## config.mk

```make
export PLATFORM = asap7
export DESIGN_NAME = prio_vector_decoder_sync_flat
export DESIGN_NICKNAME = d
export VERILOG_FILES = /design/src/rtl/prio_vector_decoder_sync_pkg.sv /design/src/rtl/prio_vector_decoder_sync_if.sv /design/src/rtl/prio_vector_decoder_sync_decoder_3_to_8.sv /design/src/rtl/prio_vector_decoder_sync.sv /design/src/flat_wrapper.sv
export SDC_FILE = /design/constraint.sdc
export NUM_CORES = 1
export LEC_CHECK = 0
export BUFFER_PORTS_ARGS = -buffer_cell BUFx4_ASAP7_75t_R
export CAP_MARGIN = 0
export CORE_ASPECT_RATIO = 0.7
export CORE_MARGIN = 1
export CORE_UTILIZATION = 50
export CORNER = TC
export DETAILED_ROUTE_END_ITERATION = 6
export GPL_ROUTABILITY_DRIVEN = 0
export GPL_TIMING_DRIVEN = 0
export PLACE_DENSITY_LB_ADDON = 0.05
export SYNTH_ARGS = -nofsm -noshare
export SYNTH_HDL_FRONTEND = slang
export SYNTH_SLANG_ARGS = --single-unit
```

## constraint.sdc

```tcl
# times in ps, capacitances in fF
create_clock -name clk -period 340 [get_ports clk]
set_input_delay 68 -clock clk [delete_from_list [all_inputs] [get_ports clk]]
set_output_delay 68 -clock clk [all_outputs]
set_load 1 [all_outputs]
```

## src/rtl/prio_vector_decoder_sync_pkg.sv

```systemverilog
// Shared types and constants for the priority-vector decoder.
package prio_vector_decoder_sync_pkg;

   localparam int CODE_W = 3;
   localparam logic [7:0] Y_IDLE = 8'hFF;

   typedef enum logic [1:0] {
      ST_IDLE    = 2'd0,
      ST_QUALIFY = 2'd1,
      ST_HOLD    = 2'd2,
      ST_RELEASE = 2'd3
   } state_t;

endpackage

```

## src/rtl/prio_vector_decoder_sync_if.sv

```systemverilog
// Encoder-side request bus plus decoded-vector response bus.
interface prio_vector_decoder_sync_if;
   import prio_vector_decoder_sync_pkg::*;

   logic              EN;
   logic              Qc;
   logic              Qb;
   logic              Qa;
   logic              GS;
   logic              ACK;
   logic [7:0]        Y_n;
   logic [CODE_W-1:0] CODE;
   logic              VLD;
   logic              BUSY;

   // Driver of the encoder code, enable and acknowledge
   modport master (
      output EN, Qc, Qb, Qa, GS, ACK,
      input  Y_n, CODE, VLD, BUSY
   );

   // The decoder itself
   modport slave (
      input  EN, Qc, Qb, Qa, GS, ACK,
      output Y_n, CODE, VLD, BUSY
   );

endinterface

```

## src/rtl/prio_vector_decoder_sync_decoder_3_to_8.sv

```systemverilog
// Combinational 74LS138 equivalent: 3-bit code to active-low one-hot.
module decoder_3_to_8
   import prio_vector_decoder_sync_pkg::*;
(
   input  logic [CODE_W-1:0] code,
   input  logic              en,
   output logic [7:0]        y_n
);

   // Disabled decoder drives all lines inactive (high)
   always_comb begin
      y_n = Y_IDLE;
      if (en) y_n = ~(8'b1 << code);
   end

endmodule

```

## src/rtl/prio_vector_decoder_sync.sv

```systemverilog
// Registered receiver for a 74LS148-style encoder: qualifies a stable code,
// drives one active-low line until acknowledged, rearms after GS withdraws.
module prio_vector_decoder_sync
   import prio_vector_decoder_sync_pkg::*;
#(
   parameter int STABLE_CYCLES = 3
) (
   input logic                           clk,
   input logic                           rst,
   prio_vector_decoder_sync_if.slave     bus
);

   localparam int CNT_W = $clog2(STABLE_CYCLES + 1);
   localparam logic [CNT_W-1:0] CNT_TGT = CNT_W'(STABLE_CYCLES);
   localparam logic [CNT_W-1:0] CNT_ONE = CNT_W'(1);

   state_t            state;
   logic [CNT_W-1:0]  cnt;
   logic [CNT_W-1:0]  cnt_inc;
   logic [CODE_W-1:0] code;
   logic [CODE_W-1:0] in_code;
   logic [7:0]        y_n;
   logic [7:0]        dec_y;
   logic              vld;
   logic              busy;

   // Encoder pins are active-low; work with the true code internally
   assign in_code = ~{bus.Qc, bus.Qb, bus.Qa};

   // Saturating increment: the counter never wraps
   assign cnt_inc = (cnt == CNT_TGT) ? cnt : cnt + CNT_ONE;

   // Decode the incoming code; it equals the latched code on every HOLD entry
   decoder_3_to_8 u_dec (
      .code (in_code),
      .en   (1'b1),
      .y_n  (dec_y)
   );

   // Control FSM with registered outputs; rst, then EN=0, take priority
   always_ff @(posedge clk) begin
      if (rst) begin
         state <= ST_IDLE;
         cnt   <= '0;
         code  <= '0;
         y_n   <= Y_IDLE;
         vld   <= 1'b0;
         busy  <= 1'b0;
      end else if (!bus.EN) begin
         state <= ST_IDLE;
         cnt   <= '0;
         y_n   <= Y_IDLE;
         vld   <= 1'b0;
         busy  <= 1'b0;
      end else begin
         case (state)
            ST_IDLE: begin
               if (!bus.GS) begin
                  code <= in_code;
                  cnt  <= CNT_ONE;
                  busy <= 1'b1;
                  if (STABLE_CYCLES == 1) begin
                     state <= ST_HOLD;
                     y_n   <= dec_y;
                     vld   <= 1'b1;
                  end else begin
                     state <= ST_QUALIFY;
                  end
               end
            end
            ST_QUALIFY: begin
               if (bus.GS) begin
                  state <= ST_IDLE;
                  cnt   <= '0;
                  busy  <= 1'b0;
               end else if (in_code != code) begin
                  // Code moved: restart qualification on the new value
                  code <= in_code;
                  cnt  <= CNT_ONE;
               end else begin
                  cnt <= cnt_inc;
                  if (cnt_inc == CNT_TGT) begin
                     state <= ST_HOLD;
                     y_n   <= dec_y;
                     vld   <= 1'b1;
                  end
               end
            end
            ST_HOLD: begin
               if (bus.ACK) begin
                  state <= ST_RELEASE;
                  y_n   <= Y_IDLE;
                  vld   <= 1'b0;
               end
            end
            ST_RELEASE: begin
               // Wait for the request to drop so it cannot retrigger
               if (bus.GS) begin
                  state <= ST_IDLE;
                  cnt   <= '0;
                  busy  <= 1'b0;
               end
            end
            default: begin
               state <= ST_IDLE;
               cnt   <= '0;
               y_n   <= Y_IDLE;
               vld   <= 1'b0;
               busy  <= 1'b0;
            end
         endcase
      end
   end

   assign bus.Y_n  = y_n;
   assign bus.CODE = code;
   assign bus.VLD  = vld;
   assign bus.BUSY = busy;

endmodule

```

## src/flat_wrapper.sv

```systemverilog
// flat-port wrapper written by rule: the top's interface ports become plain ports
module prio_vector_decoder_sync_flat import prio_vector_decoder_sync_pkg::*;
#(
   parameter int STABLE_CYCLES = 3
)
  (clk, rst, bus_EN, bus_Qc, bus_Qb, bus_Qa, bus_GS, bus_ACK, bus_Y_n, bus_CODE, bus_VLD, bus_BUSY);
  prio_vector_decoder_sync_if bus_i ();
  input logic clk;
  input logic rst;
  input wire logic [$bits(bus_i.EN)-1:0] bus_EN;
  input wire logic [$bits(bus_i.Qc)-1:0] bus_Qc;
  input wire logic [$bits(bus_i.Qb)-1:0] bus_Qb;
  input wire logic [$bits(bus_i.Qa)-1:0] bus_Qa;
  input wire logic [$bits(bus_i.GS)-1:0] bus_GS;
  input wire logic [$bits(bus_i.ACK)-1:0] bus_ACK;
  output wire logic [$bits(bus_i.Y_n)-1:0] bus_Y_n;
  output wire logic [$bits(bus_i.CODE)-1:0] bus_CODE;
  output wire logic [$bits(bus_i.VLD)-1:0] bus_VLD;
  output wire logic [$bits(bus_i.BUSY)-1:0] bus_BUSY;
  assign bus_i.EN = bus_EN;
  assign bus_i.Qc = bus_Qc;
  assign bus_i.Qb = bus_Qb;
  assign bus_i.Qa = bus_Qa;
  assign bus_i.GS = bus_GS;
  assign bus_i.ACK = bus_ACK;
  assign bus_Y_n = bus_i.Y_n;
  assign bus_CODE = bus_i.CODE;
  assign bus_VLD = bus_i.VLD;
  assign bus_BUSY = bus_i.BUSY;
  prio_vector_decoder_sync #(.STABLE_CYCLES(STABLE_CYCLES)) u_core (.clk(clk), .rst(rst), .bus(bus_i));
endmodule
```

**Word-level counts from Yosys, hierarchy flattened**

Index checks and enable logic that the tools add are counted.

- Bits in registers: 17
- Bits of input ports: 8
- Output and inout port bits: 13

- Add/subtract/negate cells: 1
- Eq/ne operators: 16
- Shift operators: 1
- Multiplexer cells: 28
- Bitwise logic cells: 3
- Reduce and logical (&&, ||, !) cells: 12

Operators with widths:

| operator | number |
|---|---|
| 8-bit 2-to-1 mux | 4 |
| 2-bit 2-to-1 mux | 9 |
| 8-bit one-hot mux with 2 select lines | 1 |
| 5-bit AND reduction | 3 |
| 2-bit != test, second input constant | 5 |
| 3-bit 2-to-1 mux | 3 |
| 2-bit == test, second input constant | 4 |
| 8-bit inverter | 1 |
| 2-bit one-hot mux with 4 select lines | 1 |
| 1-bit by 3-bit left shift with 8-bit output, first input constant | 1 |
| 1-bit 2-to-1 mux | 6 |
| 2-bit by 1-bit != test with 1-bit output, second input constant | 3 |
| 2-bit one-hot mux with 3 select lines | 1 |
| 3-bit one-hot mux with 2 select lines | 1 |
| 3-bit AND reduction | 2 |
| 2-bit nonzero test | 3 |
| 1-bit one-hot mux with 2 select lines | 2 |
| 2-bit OR reduction | 2 |
| 3-bit by 2-bit != test with 1-bit output, second input constant | 1 |
| 3-bit != test | 1 |
| 3-bit != test, second input constant | 1 |
| 3-bit inverter | 1 |
| 3-bit nonzero test | 1 |
| 2-bit by 1-bit adder with 2-bit output, second input constant | 1 |
| 3 further kinds | 3 |

**Depth between registers and ports, before layout**

Gate-level depths: netlist of the first run.

- Depth after elaboration: 7
- Depth in mapped cells: 5
- Depth with buffers taken out: 4

**By module**

From an unflattened synthesis of the first run, not the netlist that was laid out.

- Cell total of the unflattened synthesis: 118
- Area, all modules: 13.705 µm²

By module, submodules not included:

| module | instances | cells each | area each (µm²) | sequential area each (µm²) |
|---|---|---|---|---|
| prio_vector_decoder_sync | 1 | 105 | 12.539 | 4.957 |
| decoder_3_to_8 | 1 | 13 | 1.166 | 0.000 |

**Least setup slack after synthesis of the first run**

Ideal clock, no wire load.

- Path type: input to register
- Start: in bus_Qc
- End: reg u_core.y_n[0] (netlist: u_core.bus.Y_n[0])
- Library setup time: 19.6 ps
- Arrival: 235.1 ps
- Slack: 85.3 ps
- Stages: 5
- Buffers on the path: 1
- Path through: XOR2x2 > OR4x2 > BUFx6f > OAI22x1 > OA21x2

- Longest elaborated chain between the ends: 7

RTL lines:

| item | line | source |
|---|---|---|
| start, declared | flat_wrapper.sv:11 | `input wire logic [$bits(bus_i.Qc)-1:0] bus_Qc;` |
| 3-bit inverter * | prio_vector_decoder_sync.sv:28 | `assign in_code = ~{bus.Qc, bus.Qb, bus.Qa};` |
| 1-bit by 3-bit left shift with 8-bit output | prio_vector_decoder_sync_decoder_3_to_8.sv:13 | `if (en) y_n = ~(8'b1 << code);` |
| 8-bit inverter | prio_vector_decoder_sync_decoder_3_to_8.sv:13 |  |
| 8-bit 2-to-1 mux | prio_vector_decoder_sync.sv:82 | `if (cnt_inc == CNT_TGT) begin` |
| 8-bit 2-to-1 mux | prio_vector_decoder_sync.sv:76 | `end else if (in_code != code) begin` |
| 8-bit 2-to-1 mux | prio_vector_decoder_sync.sv:72 | `if (bus.GS) begin` |
| 8-bit one-hot mux with 2 select lines | prio_vector_decoder_sync.sv:56 | `case (state)` |
| end signal, assigned | prio_vector_decoder_sync.sv:64 | `y_n <= dec_y;` |
| end signal, assigned | prio_vector_decoder_sync.sv:84 | `y_n <= dec_y;` |
| end, declared | prio_vector_decoder_sync.sv:22 | `logic [7:0] y_n;` |

Every way passes the cells marked *; elsewhere a longest branch is shown, timed or not. The select of a mux whose other input is x is not followed.
A chain may end at the register's enable or synchronous reset.

**Worst setup path after layout of the first run**

- Start: reg u_core.code[2] (netlist: u_core.bus.CODE[2])
- End: reg u_core.y_n[3] (netlist: u_core.bus.Y_n[3])

- Longest elaborated chain between the ends: 3

RTL lines:

| item | line | source |
|---|---|---|
| start, declared | prio_vector_decoder_sync.sv:20 | `logic [CODE_W-1:0] code;` |
| start signal, assigned | prio_vector_decoder_sync.sv:59 | `code <= in_code;` |
| start signal, assigned | prio_vector_decoder_sync.sv:78 | `code <= in_code;` |
| 3-bit != test | prio_vector_decoder_sync.sv:76 |  |
| 2-bit != test (no line) | -- |  |
| 5-bit AND reduction (no line) | -- |  |

No other way between the ends.

==> results of run 1 <==
## worst max-delay path, stage by stage, from the launching register on
cell and delay [ps]:
DFFHQNx1 60, XOR2x2 32, OR4x2 57, BUFx6f 29, OAI22x1 35, OA21x2 35
## kinds of logic after synthesis
kind of cell	count (synthesis)
AOI/OAI and AO/OA	23
xor gates and xnor gates	3
buffers and inverters	26
DFF	17
and+or+nand+nor	39
## state kept, by name, indices dropped and copies added (netlist names)
| signal | flops |
|---|---|
| u_core.bus.BUSY | 1 |
| u_core.bus.VLD | 1 |
| u_core.bus.CODE | 3 |
| u_core.cnt | 2 |
| u_core.bus.Y_n | 8 |
| u_core.state | 2 |
## metrics by stage
step	setup slack, ps	power, W	instance area [um^2]
after floorplan	85.3	0.0000733	12.9
after global placement	42.6	0.0000789	15.8
after detailed placement	42.7	0.0000790	15.8
after CTS	84.0	0.000107	16.1
after global routing	74.5	0.000110	16.1
final	79.8	0.000107	16.1
## power by group through the flow
stage                     clock network [W]  registers [W]   logic, W
after floorplan                           0      0.0000633  0.0000100
after global placement                    0      0.0000634  0.0000154
after detailed placement                  0      0.0000634  0.0000155
after CTS                         0.0000308      0.0000609  0.0000157
after global routing              0.0000329      0.0000610  0.0000164
final                             0.0000304      0.0000609  0.0000157
## worst paths after layout
kind	end	slack, ps	cells after the start	startpoint
setup reg to reg	u_core.bus.Y_n[3]	80	5	u_core.bus.CODE[2]
hold / removal	u_core.bus.VLD	67	2	u_core.bus.VLD
setup / recovery	u_core.bus.Y_n[3]	80	5	u_core.bus.CODE[2]
hold reg to reg	u_core.bus.VLD	67	2	u_core.bus.VLD
## metal layers
metal  wire length [um]  GRT usage [%]  vias to the layer above
M1                    -              -                      426
M2                  110           15.2                      520
M3                  101           12.0                       70
M4                   27           3.48                       12
M5                    6           1.91                        0
M6                    0              0                        0
M7                    0              0                        -
## cells in the final DEF, fill, tap and decap left out, types with 3 or more instances in the layout
| master | instances |
|---|---|
| DFFHQNx1 | 17 |
| OR5x1 | 8 |
| AND3x1 | 6 |
| AO21x1 | 6 |
| OR4x1 | 4 |
| XOR2x2 | 3 |
| OA21x2 | 11 |
| OR3x1 | 10 |
| AND2x2 | 4 |
| BUFx2 | 6 |
| INVx1 | 23 |
| OA211x2 | 3 |
| BUFx4 | 20 |
| NAND2x1 | 3 |
## final cells by class
type / instances / area [um^2]
Tap cell: 30 / 0.875
Sequential cell: 17 / 4.96
Clock buffer: 4 / 0.292
Timing Repair Buffer: 20 / 2.04
Inverter: 23 / 1.01
Multi-Input combinational cell: 65 / 6.68
Buffer: 3 / 0.292
Fill cell: 147 / 8.35
==> flow_summary.ini, run 1 <==
[routing]
via_count = 1028
ant_nets = 0
detail_route.iter0.violations = 35
drt_wl_total_um = 245
drc = 0
dr.pass1.iters = 2
wl_per_cell_um = 1.51
via_per_inst = 6.35

[pwr]
p_leak_nw = 15.8
p_sw_w = 0.0000265
power.share.clock_pct = 28.4
power_density_nw_per_um2 = 6630
netSwitchingFraction_pct = 24.7
p_int_w = 0.0000805
sequentialPowerShare_pct = 57.0
ir_drop_mv = 1.49
combPwrFrac_pct = 14.7

[worst_setup_path]
crit_type = reg -> reg
crit_fanout = 10
end_kind = flop
worst_ep_required_time_ps = 374
cp-start-kind = flop
critPathArrivalTime_ps = 294

[finish]
stdcell_count = 162
antennaDiodeCount = 0
layout-drive-gt1-share_pct = 38.6
final_net_count = 141
final_util_pct = 65.9
syn2layout_area_growth_pct = 24.8

[timing]
slew_violations = 0
fin_skew_ps = 3.34
fmax_ghz = 3.84
hold_violations = 0
worstMarginPinSlew_ps = 66.3
finalSetupViolCount = 0
slew_headroom_pct = 79.3
timing.hold.ws_ps = 66.7
period_needed_ps = 260
setup_tns_ps = 0
finalCritPeriodShare_pct = 76.5
rsz0062_at_grt = false

[logic_synthesis]
yosysUniqueCellTypes = 21
synth-simple-area-share_pct = 29.1
synthCells = 108
post-synth-top-count-cell = INVx1
synth.avg_cell_area_um2 = 0.120
netlist_area_um2 = 12.9
synth_area_leader_cell = DFFHQNx1
ys_seq_area_share_pct = 38.3
synth_common_cells = 23 x INVx1, 17 x DFFHQNx1, 11 x OA21x2
ys.flop_type = DFFHQNx1
async_flop_share_pct = 0
synthAdderAreaFrac_pct = 0
yosys_warnings = 1
synth.area.top_cells = DFFHQNx1 38%, OA21x2 8.7%, INVx1 7.8%, OR5x1 7.2%, OR3x1 6.8%
netlist.area_leader.share_pct = 38.3
synth_comb_area_leader = simple AND/OR/NAND/NOR gates
syn-num-nets = 116
synthXorXnorAreaFrac_pct = 3.72
ys_ff_latch = 17
synth_compound_area_share_pct = 18.8

[clock_network]
post_cts_resize_count = 0
clock-sinks = 17
clk_latency_ps = 45
hold_buffers = 0
cts_buffer_depth = 2
cts.clk_slew.worst_paths_ps = 30
postCtsSetupBuffers = 0
tritoncts.num_buffers = 3
cts_tree = built
root_buffer = BUFx2
htree_levels = 1

[floorplan]
die-area_um2 = 50.5
die_w_um = 8.08
fp.dieH_um = 6.26
num_rows = 15
io_pins = 21
start_util_pct = 52.8
core_um2 = 24.5

[global_route]
grt_start_max_net_pins = 11
grt_overflow_total = 0
grt_pass1_vias = 955
grt_pass1_wl_um = 413
grt_use_total_pct = 6.68

[job]
drv_cap = 0

[outcome]
status = completed

[placed_design]
dp_hpwl_um = 183
placed_cells = 158
port_buffers = 20

[min_path]
hold_class = reg -> reg
(Power assumes the default switching activity.)
==> run 2, diff against run 1 <==
CORE_UTILIZATION = 48   (was 50)
clock period = 230 ps   (was 340 ps; I/O delays follow)
==> flow_summary.ini, run 2 (synthesis results as in run 1) <==
[outcome]
status = finished, violations left
violations = setup timing

[timing]
fin_skew_ps = 3.68
finalCritPeriodShare_pct = 102
slew_headroom_pct = 83.7
fin_ws_ps = -4.71
hold_violations = 0
timing.hold.ws_ps = 48.9
slew_violations = 0
finalSetupViolCount = 8
rsz0062_at_grt = true
fmax_ghz = 4.26
period_needed_ps = 235
worstMarginPinSlew_ps = 52.3

[placed_design]
dp_hpwl_um = 187
post-place-ws_ps = -45.8
port_buffers = 20

[finish]
final_util_pct = 66.3
syn2layout_area_growth_pct = 27.9
layout_common_cells = 23 x INVx1, 20 x BUFx4, 17 x DFFHQNx1
nFillCells = 136
antennaDiodeCount = 0
layout-drive-gt1-share_pct = 39.7
largest_reg_flops = 8
layout_commonest_cell = INVx1
final_net_count = 145

[pwr]
ir_drop_mv = 2.01
power_density_nw_per_um2 = 9550
p_leak_nw = 16.5
total_power_w = 0.000158

[global_route]
grt_use_total_pct = 6.36
grt_start_max_net_pins = 11
grt_overflow_total = 0
grt_pass1_wl_um = 422
grt_pass1_vias = 983

[clock_network]
post_cts_resize_count = 0
hold_buffers = 0
cts_buffer_depth = 2
clk_latency_ps = 45
tritoncts.num_buffers = 3
cts_tree = built
clock-sinks = 17
root_buffer = BUFx2
cts.clk_slew.worst_paths_ps = 29
htree_levels = 1

[worst_setup_path]
crit_fanout = 7
end_kind = flop
cp-start-kind = flop
rr_startpoint = u_core.bus.CODE[2]
worst_ep_required_time_ps = 272
critPathArrivalTime_ps = 277
crit_type = reg -> reg
startpoint = u_core.bus.CODE[2]

[floorplan]
core_um2 = 24.9
die_w_um = 8.20
die-area_um2 = 52.0
start_util_pct = 51.9
fp.dieH_um = 6.34
num_rows = 15
io_pins = 21

[routing]
drc = 0
via_per_inst = 6.44
wl_per_cell_um = 1.51
drt_wl_total_um = 250
ant_nets = 0
via_count = 1069
detail_route.iter0.violations = 11
dr.pass1.iters = 3

[min_path]
hold_class = in -> reg
worstHoldStart = bus_Qa

[job]
drv_cap = 0
run 2: changes by cell type in the layout (fill, tap and decap cells not counted), sizes merged:
cell,delta
OAI22,+1
BUF,+3
run 2: final cells by class:
cell class                      instances  area, um^2  area share, %
Multi-Input combinational cell         66        6.82           41.3
Sequential cell                        17        4.96           30.0
Timing Repair Buffer                   23        2.29           13.8
Inverter                               23        1.01           6.08
Tap cell                               30       0.875           5.29
Clock buffer                            4       0.292           1.76
Buffer                                  3       0.292           1.76
run 2: power by group:
group / internal [W] / total [W] / switching [W]
Combinational: 0.0000127 / 0.0000235 / 0.0000108
Sequential: 0.0000887 / 0.0000901 / 0.00000139
Clock: 0.0000177 / 0.0000444 / 0.0000266
Total: 0.000119 / 0.000158 / 0.0000388
run 2: path summary, 6_finish.rpt:
| check | end | slack (ps) | cells after the start |
|---|---|---|---|
| worst max-delay path | u_core.bus.Y_n[7] | -5 | 5 |
| worst min-delay path | u_core.bus.CODE[0] | 49 | 3 |
| worst max register to register | u_core.bus.Y_n[7] | -5 | 5 |
| worst min register to register | u_core.bus.VLD | 67 | 2 |
run 2: through the flow:
stage	TNS (ps)	cell area, um^2	std cells
floorplan	-115	12.9	108
global placement	-532	15.8	158
detailed placement	-531	15.8	158
CTS	-13.1	16.4	165
global route	-60.8	16.5	166
finish	-16.2	16.5	166
run 2: what timing repair did:
item                                    in CTS  in global routing
endpoints found under the setup margin      12                 10
hold endpoints to repair                     0                  0
pin swaps                                    2                  2
gates cloned                                 2                  0
setup buffers                                1                  1
run 2: critical path, cell delays in order, from the launching register on:
cell	delay [ps]
DFFHQNx1	61
XOR2x2	32
OR4x2	50
BUFx3	26
OR5x1	43
OA21x2	20
run 2: metal layers:
metal  wire length (um)  track usage, %
M5                   11            2.24
M3                  103            10.2
M6                    0               0
M4                   28            3.13
M2                  107            16.0
M7                    0               0
==> run 3, diff against run 2 <==
--- a/config.mk
+++ b/config.mk
@@ -7,2 +7,3 @@
 export LEC_CHECK = 0
+export ABC_AREA = 1
 export BUFFER_PORTS_ARGS = -buffer_cell BUFx4_ASAP7_75t_R
@@ -11,3 +12,3 @@
 export CORE_MARGIN = 1
-export CORE_UTILIZATION = 48
+export CORE_UTILIZATION = 49
 export CORNER = TC
--- a/constraint.sdc
+++ b/constraint.sdc
@@ -4,2 +4,2 @@
 set_output_delay 46 -clock clk [all_outputs]
-set_load 1 [all_outputs]
+set_load 0.5 [all_outputs]
==> flow_summary.ini, run 3 <==
[placed_design]
placed_cells = 173
port_buffers = 20
place_area_um2 = 17.6
dp_hpwl_um = 194

[finish]
stdcell_count = 184
layout_common_cells = 24 x INVx1, 20 x BUFx4, 17 x DFFHQNx1
largest_reg_flops = 8
antennaDiodeCount = 0
syn2layout_area_growth_pct = 27.0
layout-drive-gt1-share_pct = 30.9
final_net_count = 161
fin_area_um2 = 18.5
layout_commonest_cell = INVx1

[timing]
hold_violations = 0
fmax_ghz = 4.56
slew_headroom_pct = 80.2
rsz0062_at_grt = false
timing.hold.ws_ps = 31.1
period_needed_ps = 219
finalCritPeriodShare_pct = 95.3
worstMarginPinSlew_ps = 63.3
slew_violations = 0
fin_skew_ps = 3.02
finalSetupViolCount = 0

[global_route]
grt_start_max_net_pins = 11
grt_pass1_wl_um = 404
grt_use_total_pct = 5.77
grt_pass1_vias = 952
grt_overflow_total = 0

[floorplan]
fp.dieH_um = 6.56
start_util_pct = 52.1
die_w_um = 8.52
num_rows = 16
core_um2 = 28.0
io_pins = 21
die-area_um2 = 55.9

[routing]
via_per_inst = 5.69
wl_per_cell_um = 1.33
ant_nets = 0
via_count = 1047
m3_length_um = 103
drt-m2-wl_um = 108
detail_route.iter0.violations = 4
drc = 0
dr.pass1.iters = 2
drt_wl_total_um = 245
routed-wl-m4_um = 23

[clock_network]
cts_tree = built
cts.clk_slew.worst_paths_ps = 29
root_buffer = BUFx2
clock-sinks = 17
tritoncts.num_buffers = 3
clk_latency_ps = 44
htree_levels = 1
hold_buffers = 0
cts_buffer_depth = 2

[worst_setup_path]
crit_fanout = 6
worst_ep_required_time_ps = 262
critPathBufInv = 1
slowest_stage = DFFHQNx1
crit_chain = XOR2x2 -> NOR2x2 -> NAND3x1 -> AOI21x1 -> BUFx3 -> AOI21x1 -> NAND2x1
r2r_setup_slack_ps = 11
crit_family = flip-flops
max_stage_delay_ps = 64
critPathArrivalTime_ps = 252
end_kind = flop
crit_type = reg -> reg
cpMostUsedCell = AOI21x1
cp-start-kind = flop

[outcome]
status = completed

[logic_synthesis]
synth_common_cells = 24 x INVx1, 17 x DFFHQNx1, 15 x AOI21x1
yosys_warnings = 1
ys.flop_type = DFFHQNx1
synth.area.top_cells = DFFHQNx1 34%, AOI21x1 12%, OAI21x1 9.6%, NAND2x1 7.8%, INVx1 7.2%
post-synth-top-count-cell = INVx1
synthCells = 121
ys_ff_latch = 17
synth_compound_area_share_pct = 29.5
synthAdderAreaFrac_pct = 0
yosysUniqueCellTypes = 21
ys_seq_area_share_pct = 34.0
netlist.area_leader.share_pct = 34.0
netlist_area_um2 = 14.6
synth.avg_cell_area_um2 = 0.120
synthXorXnorAreaFrac_pct = 3.30
synth_area_leader_cell = DFFHQNx1
syn-num-nets = 129
synth-simple-area-share_pct = 22.9
async_flop_share_pct = 0
synth_comb_area_leader = compound AO/OA/AOI/OAI gates

[pwr]
ir_drop_mv = 2.46
p_leak_nw = 17.4
power_density_nw_per_um2 = 9550
total_power_w = 0.000177

[min_path]
hold_class = in -> reg

[job]
drv_cap = 0
-- run 3: cell types whose count changed in the layout (fill, tap and decap cells not counted), sizes merged, moves of 2 or more --
| cell | before | now |
|---|---|---|
| AOI21 | 0 | 15 |
| OAI21 | 1 | 12 |
| NAND2 | 3 | 13 |
| NOR2 | 0 | 8 |
| OA21 | 11 | 3 |
| OR5 | 8 | 0 |
| OR4 | 5 | 0 |
| AND3 | 6 | 3 |
| BUF | 30 | 33 |
| INV | 23 | 26 |
| OR3 | 11 | 8 |
| AO21 | 6 | 4 |
| OA211 | 3 | 1 |
| OAI22 | 2 | 0 |
-- run 3: metrics by stage --
step	setup slack [ps]	setup TNS (ps)	utilization [%]
2_1_floorplan	-11.1	-80.1	-
5_1_grt	2.25	0	66.1
4_1_cts	6.76	0	65.2
3_3_place_gp	-26.8	-229	62.7
6_report	10.7	0	66.1
3_5_place_dp	-28.8	-247	62.7
-- run 3: layout make-up --
class,count,area [um^2]
Fill cell,159,9.48
Multi-Input combinational cell,76,8.24
Sequential cell,17,4.96
Timing Repair Buffer,28,2.74
Inverter,26,1.21
Tap cell,32,0.933
Clock buffer,4,0.292
Buffer,1,0.146
-- run 3: worst paths after layout --
path | from | endpoint | cells past startpoint
worst max register to register | u_core.bus.CODE[1] | u_core.bus.Y_n[5] | 7
worst min-delay path | bus_ACK | u_core.bus.VLD | 3
worst max-delay path | u_core.bus.CODE[1] | u_core.bus.Y_n[5] | 7
worst min register to register | u_core.bus.Y_n[5] | u_core.bus.Y_n[5] | 3
-- run 3: kinds of logic (layout without fill, tap and decap cells) --
logic type,Yosys count,in the layout
buf+inv,28,59
xor+xnor,3,3
simple gates,36,36
compound gates,37,37
flops,17,17
-- run 3: power by group --
| group | total (W) | internal, W | switching [W] |
|---|---|---|---|
| Clock | 0.0000444 | 0.0000178 | 0.0000266 |
| Combinational | 0.0000409 | 0.0000190 | 0.0000219 |
| Sequential | 0.0000916 | 0.0000899 | 0.00000171 |
-- run 3: worst min-delay path, stage by stage --
cell     delay, ps
BUFx4           21
AOI21x1         10
OA21x2          16
-- run 3: layer usage --
metal	GRT usage, %	share of wire (%)	vias to the layer above
M5	1.78	3.7	0
M3	9.66	42	43
M2	13.9	44	543
M4	3.23	9.4	12
M7	0	0	-
M6	0	0	0
M1	-	-	449
-- run 3: what timing repair did --
action / 4_1_cts / 5_1_grt
pin swaps: 0 / 4
setup endpoints to repair: 9 / 8
gates resized for setup: 1 / 1
setup buffers: 4 / 4
